$ cat src/rtl/rlug_pkg.sv
// rtl/rlug_pkg.sv - shared types and helpers for the NAND trial sequencer
// Purpose: sequencer state encoding, golden NAND function, bundle popcount.
// Ports: none (package).
package rlug_pkg;

    // Widest bundle the popcount helper handles; callers zero-extend into it.
    localparam int MAX_BUNDLE_W = 32;

    typedef enum logic [1:0] {
        IDLE    = 2'd0,
        DRIVE   = 2'd1,
        CAPTURE = 2'd2,
        DONE    = 2'd3
    } seq_state_t;

    function automatic logic golden_nand(input logic x, input logic y);
        return ~(x & y);
    endfunction

    function automatic logic [5:0] popcount(input logic [MAX_BUNDLE_W-1:0] v);
        logic [5:0] n;
        n = '0;
        for (int i = 0; i < MAX_BUNDLE_W; i++) begin
            n = n + {5'd0, v[i]};
        end
        return n;
    endfunction

endpackage

$ cat src/rtl/nand_majority_voter.sv
// rtl/nand_majority_voter.sv - combinational bundle-vs-golden comparator and majority vote
// Purpose: count gates disagreeing with golden, and flag a wrong majority decision.
// Ports:
//   z_i            in   BUNDLE_WIDTH  gate outputs
//   golden_i       in   1             expected NAND result
//   mismatch_cnt_o out  CNT_W         number of gates with z != golden
//   vote_err_o     out  1             majority(z) != golden
module nand_majority_voter
    import rlug_pkg::*;
#(
    parameter  int BUNDLE_WIDTH = 5,
    localparam int CNT_W        = $clog2(BUNDLE_WIDTH + 1)
) (
    input  logic [BUNDLE_WIDTH-1:0] z_i,
    input  logic                    golden_i,
    output logic [CNT_W-1:0]        mismatch_cnt_o,
    output logic                    vote_err_o
);

    logic [5:0] mis_pc;
    logic [5:0] ones_pc;
    logic       majority;

    assign mis_pc         = popcount(MAX_BUNDLE_W'(z_i ^ {BUNDLE_WIDTH{golden_i}}));
    assign ones_pc        = popcount(MAX_BUNDLE_W'(z_i));
    assign mismatch_cnt_o = mis_pc[CNT_W-1:0];
    // BUNDLE_WIDTH is odd, so strict majority never ties.
    assign majority       = ones_pc > 6'(BUNDLE_WIDTH / 2);
    assign vote_err_o     = majority != golden_i;

endmodule

$ cat src/rtl/nand_trial_sequencer.sv
// rtl/nand_trial_sequencer.sv - campaign controller for a redundant erroneous NAND bundle
// Purpose: drive one 2-bit vector per trial to every gate, capture the bundle one cycle
//   later, and accumulate per-gate and post-vote error counts (saturating).
// Ports:
//   clk, reset_n      clock, async active-low reset
//   start_i           start campaign (sampled only in IDLE)
//   num_trials_i      trial count, latched on accepted start
//   x_o, y_o          replicated gate inputs (registered)
//   z_i               registered gate outputs
//   busy_o, done_o    campaign running / one-cycle completion pulse
//   trials_done_o     completed trials
//   gate_err_cnt_o    sum of per-gate mismatches
//   vote_err_cnt_o    trials with a wrong majority
module nand_trial_sequencer
    import rlug_pkg::*;
#(
    parameter int BUNDLE_WIDTH = 5,
    parameter int TRIAL_CNT_W  = 16,
    parameter int ERR_CNT_W    = 16
) (
    input  logic                    clk,
    input  logic                    reset_n,
    input  logic                    start_i,
    input  logic [TRIAL_CNT_W-1:0]  num_trials_i,
    output logic [BUNDLE_WIDTH-1:0] x_o,
    output logic [BUNDLE_WIDTH-1:0] y_o,
    input  logic [BUNDLE_WIDTH-1:0] z_i,
    output logic                    busy_o,
    output logic                    done_o,
    output logic [TRIAL_CNT_W-1:0]  trials_done_o,
    output logic [ERR_CNT_W-1:0]    gate_err_cnt_o,
    output logic [ERR_CNT_W-1:0]    vote_err_cnt_o
);

    localparam int                   CNT_W   = $clog2(BUNDLE_WIDTH + 1);
    localparam logic [ERR_CNT_W-1:0] ERR_MAX = '1;

    seq_state_t              state_q, state_d;
    logic [TRIAL_CNT_W-1:0]  num_trials_q, num_trials_d;
    logic [TRIAL_CNT_W-1:0]  trials_q, trials_d;
    logic [ERR_CNT_W-1:0]    gate_err_q, gate_err_d;
    logic [ERR_CNT_W-1:0]    vote_err_q, vote_err_d;
    logic [BUNDLE_WIDTH-1:0] x_q, x_d, y_q, y_d;

    logic                    golden;
    logic [CNT_W-1:0]        mismatch_cnt;
    logic                    vote_err;
    logic [TRIAL_CNT_W-1:0]  trials_inc;
    logic [ERR_CNT_W:0]      gate_sum;

    // All bits of the held vector are identical, so bit 0 carries the trial vector.
    assign golden     = golden_nand(x_q[0], y_q[0]);
    assign trials_inc = trials_q + 1'b1;
    // One guard bit is enough: a single trial adds at most BUNDLE_WIDTH.
    assign gate_sum   = {1'b0, gate_err_q} + (ERR_CNT_W + 1)'(mismatch_cnt);

    nand_majority_voter #(.BUNDLE_WIDTH(BUNDLE_WIDTH)) u_voter (
        .z_i            (z_i),
        .golden_i       (golden),
        .mismatch_cnt_o (mismatch_cnt),
        .vote_err_o     (vote_err)
    );

    always_comb begin
        state_d      = state_q;
        num_trials_d = num_trials_q;
        trials_d     = trials_q;
        gate_err_d   = gate_err_q;
        vote_err_d   = vote_err_q;
        x_d          = x_q;
        y_d          = y_q;
        case (state_q)
            IDLE: begin
                x_d = '0;
                y_d = '0;
                if (start_i) begin
                    num_trials_d = num_trials_i;
                    trials_d     = '0;
                    gate_err_d   = '0;
                    vote_err_d   = '0;
                    // Trial 0 vector is 00, which is already on x/y.
                    state_d      = (num_trials_i == '0) ? DONE : DRIVE;
                end
            end
            DRIVE: begin
                state_d = CAPTURE;
            end
            CAPTURE: begin
                trials_d   = trials_inc;
                gate_err_d = gate_sum[ERR_CNT_W] ? ERR_MAX : gate_sum[ERR_CNT_W-1:0];
                if (vote_err && vote_err_q != ERR_MAX) begin
                    vote_err_d = vote_err_q + 1'b1;
                end
                if (trials_inc == num_trials_q) begin
                    state_d = DONE;
                    x_d     = '0;
                    y_d     = '0;
                end else begin
                    state_d = DRIVE;
                    x_d     = {BUNDLE_WIDTH{trials_inc[1]}};
                    y_d     = {BUNDLE_WIDTH{trials_inc[0]}};
                end
            end
            DONE: begin
                state_d = IDLE;
                x_d     = '0;
                y_d     = '0;
            end
            default: begin
                state_d = IDLE;
            end
        endcase
    end

    always_ff @(posedge clk or negedge reset_n) begin
        if (!reset_n) begin
            state_q      <= IDLE;
            num_trials_q <= '0;
            trials_q     <= '0;
            gate_err_q   <= '0;
            vote_err_q   <= '0;
            x_q          <= '0;
            y_q          <= '0;
        end else begin
            state_q      <= state_d;
            num_trials_q <= num_trials_d;
            trials_q     <= trials_d;
            gate_err_q   <= gate_err_d;
            vote_err_q   <= vote_err_d;
            x_q          <= x_d;
            y_q          <= y_d;
        end
    end

    assign x_o            = x_q;
    assign y_o            = y_q;
    assign busy_o         = state_q != IDLE;
    assign done_o         = state_q == DONE;
    assign trials_done_o  = trials_q;
    assign gate_err_cnt_o = gate_err_q;
    assign vote_err_cnt_o = vote_err_q;

endmodule
$ cat config.mk
export PLATFORM = ihp-sg13g2
export DESIGN_NAME = nand_trial_sequencer
export DESIGN_NICKNAME = d
export VERILOG_FILES = /design/src/rtl/rlug_pkg.sv /design/src/rtl/nand_majority_voter.sv /design/src/rtl/nand_trial_sequencer.sv
export SDC_FILE = /design/constraint.sdc
export NUM_CORES = 1
export LEC_CHECK = 0
export ABC_CLOCK_PERIOD_IN_PS = 2400
export BUFFER_PORTS_ARGS = -buffer_cell sg13g2_buf_2
export CAP_MARGIN = 20
export CORE_UTILIZATION = 40
export CTS_CLUSTER_SIZE = 8
export DETAILED_ROUTE_END_ITERATION = 10
export PLACE_DENSITY_LB_ADDON = 0.05
export SYNTH_ARGS = -nofsm -noshare
export SYNTH_HDL_FRONTEND = slang
export SYNTH_HIERARCHICAL = 1
export SYNTH_SLANG_ARGS = --single-unit
$ cat constraint.sdc
create_clock -name clk -period 2.4 [get_ports clk]
set_input_delay 0.48 -clock clk [delete_from_list [all_inputs] [get_ports clk]]
set_output_delay 0.48 -clock clk [all_outputs]
set_load 0.05 [all_outputs]
==> results_dict.tcl <==
set metrics [dict create \
    p_per_area_nw_per_um2 458.5 \
    start_util_pct 41.76 \
    most-common-layout-cells "85 x buf_2, 68 x dfrbpq_1, 64 x o21ai_1" \
    grt_max_degree 17 \
    rsz0062_at_grt "no" \
    max_freq_mhz 501.3 \
    cp_slowest_cell "dfrbpq_1" \
    slew_headroom_pct 84.61 \
    fin_area_um2 8660 \
    synth-seq-cells 68 \
    drt-metal2-wl_um 7767 \
    area_delta_synth_final_pct 14.57 \
    h-tree-depth 4 \
    postRouteAntennaNets 0 \
    hold_start "gate_err_cnt_o[7]" \
    synth_top_cell_by_area "dfrbpq_1" \
    clockPowerShare_pct 21.5 \
    netlist_area_um2 7559 \
    port_buffers 83 \
    rows 35 \
    worstPathCellList "nand2_1 > xor2_1 > xnor2_1 > a21o_1 > a221oi_1 > nor4_2 > nand4_1 > nor2b_2 > buf_1 > o21ai_1 > o21ai_1" \
    r2r_end "gate_err_cnt_o[9]" \
    critical_path.max_fanout 7 \
    outcome "finished with violations" \
    wl_per_cell_um 25.10 \
    whs_endpoint "gate_err_cnt_o[7]" \
    power.total_w 0.003971 \
    intPower_w 0.002792 \
    syn_nets 516 \
    endpoint_kind "register" \
    die_w_um 172.5 \
    setup_violations 0 \
    clockRootBuffer "buf_4" \
    min_period_over_period_pct 83.11 \
    drt-initial-drc-count 180 \
    wl_metal4_um 127 \
    tightest_slew_ns 0.3860 \
    grt-ovfl-total 0 \
    whs_ns 0.3168 \
    setup.worst_path.start_class "register" \
    cts_buffers 17 \
    p_sw_w 0.001178 \
    drive_above_1_share_pct 18.02 \
    worst_r2r_path_depth 11 \
    arrival_ns 2.19 \
    drcViolationCount 0 \
    path_common_cell "o21ai_1" \
    taps 0 \
    ctsLongestPathBuffers 2 \
    worstSkewPairLatency_ns 0.33 \
    yosys-top-cells-area "dfrbpq_1 44%, o21ai_1 7.7%, mux2_1 5.0%, a21oi_1 4.2%, nand2_1 3.8%" \
    dr.pass1.iters 4 \
    drv_fanout 1 \
    drv_cap 0 \
    place_ws_ns 0.1381 \
    cts_setup_buffers 0 \
    antenna_found_initial 0 \
    rrSetupSlack_ns 0.41 \
    violations "max-fanout violations" \
    cts-hold-fix-buffers 0 \
    avgSynthCellArea_um2 15.36 \
    dpl_cell_area_um2 8203 \
    finalSetupTns_ns 0 \
    numClockSinks 68 \
    final_common_cell "buf_2" \
    p_leak_nw 628.5 \
    fill_cells 1099 \
    critical_path.max_stage_delay_ns 0.25 \
    hold_violations 0 \
    ys_dominant_reg_cell "dfrbpq_1" \
    fp.dieArea_um2 29740 \
    fin_skew_ns 0.005338 \
    cts.clk_slew.worst_paths_ns 0.03 \
    ys_types 33 \
    dieHeight_um 172.5 \
    vias_per_cell 6.053 \
    holdCritPathClass "reg2reg" \
    dp_hpwl_um 11890 \
    min_path_cells 2 \
    metal3RoutedLength_um 7292 \
    grt_pass1_wl_um 24620 \
    drv_slew 0 \
    combPwrFrac_pct 27.7 \
    ctsResizeCount 0 \
    netlist_instances 492 \
    antenna_cells 0 \
    gp_congestion 0.4860 \
    min_period_ns 1.995 \
    cts_tree "done" \
    nNetsFinal 619 \
    io_pins 84 \
    worst-setup-path-type "reg2reg" \
    ir_drop_mv 6.810 \
    synth_top_area_share_pct 44.07 \
    required_ns 2.60 \
    grt_pass1_vias 3895 \
    wl_um 15190 \
    swShare_pct 29.66 \
    r2r_start "x_o[3]" \
    pwr-share-seq_pct 50.7 \
    setup_ws_ns 0.4053 \
    grt_use_total_pct 7.225 \
    yosysSeqAreaShare_pct 44.07 \
    core_um2 18100 \
    vias 3662 \
    synth_warnings 4 \
]
## registers in the layout, indices dropped and copies added, names as in the netlist
signal          count
gate_err_cnt_o     16
num_trials_q       16
trials_done_o      16
vote_err_cnt_o     16
state_q             2
x_o                 1
y_o                 1
## cells by family (layout without fill, tap and decap cells)
| kind of cell | after synthesis | count (layout) | synth area share [%] |
|---|---|---|---|
| compound gates | 115 | 115 | 14.67 |
| simple gates | 179 | 179 | 21.56 |
| flops | 68 | 68 | 44.07 |
| xor+xnor | 35 | 35 | 6.721 |
| buf+inv | 74 | 187 | 7.945 |
| mux | 21 | 21 | 5.041 |
## cell usage after synthesis (12+ instances only)
cell type and number:
buf_1 27, nand2_1 40, nand3_1 26, nor3_1 12
inv_1 31, nor2_1 39, xnor2_1 20, mux2_1 21
a21oi_1 35, xor2_1 15, dfrbpq_1 68, nand4_1 13
o21ai_1 64
## per-stage QoR
stage / util (%) / std cells
after floorplan: - / 492
after global placement: 45.32 / 576
after detailed placement: 45.32 / 576
after CTS: 47.85 / 605
after global routing: 47.85 / 605
final: 47.85 / 605
## per-layer routing
| metal | vias up | part of all wire [%] | global-route usage (%) |
|---|---|---|---|
| Metal5 | - | 0 | 0 |
| Metal4 | 0 | 0.84 | 0 |
| Metal3 | 36 | 48 | 12.41 |
| Metal2 | 1663 | 51 | 16.91 |
| Metal1 | 1963 | - | - |
## worst max-delay path, delay by kind of cell (launching register included)
| family | cells | cell delay, ns |
|---|---|---|
| simple gates | 4 | 0.73 |
| compound gates | 4 | 0.40 |
| buf+inv | 1 | 0.15 |
| flops | 1 | 0.25 |
| xor+xnor | 2 | 0.33 |
## area by class of cell
type                       count  area, µm²  share of cell area [%]
clock inverter                12      65.32                  0.7542
timing repair buffer         127       1076                   12.42
multi-input combinational    350       3627                   41.88
inverter                      31      168.7                   1.948
clock buffer                  17      391.9                   4.525
sequential                    68       3331                   38.47
## worst max path at each step
stage                      start                  to  slack (ns)  depth (start not counted)
after floorplan           z_i[4]  gate_err_cnt_o[11]        0.33                         12
after global placement    z_i[1]   gate_err_cnt_o[1]        0.20                         12
after detailed placement  z_i[1]   gate_err_cnt_o[1]        0.14                         12
after CTS                 x_o[3]   gate_err_cnt_o[1]        0.40                         11
after global routing      x_o[3]   gate_err_cnt_o[1]        0.22                         11
final                     x_o[3]   gate_err_cnt_o[9]        0.41                         11
## power by group through the flow
stage / combinational, W / sequential, W / clock [W]
final: 0.00110 / 0.00201 / 0.000855
after global routing: 0.00121 / 0.00205 / 0.000931
after CTS: 0.00111 / 0.00202 / 0.000874
after detailed placement: 0.00110 / 0.00204 / 0
after global placement: 0.00110 / 0.00203 / 0
after floorplan: 0.000745 / 0.00210 / 0
No activity file was read; power rests on OpenSTA's default activity.
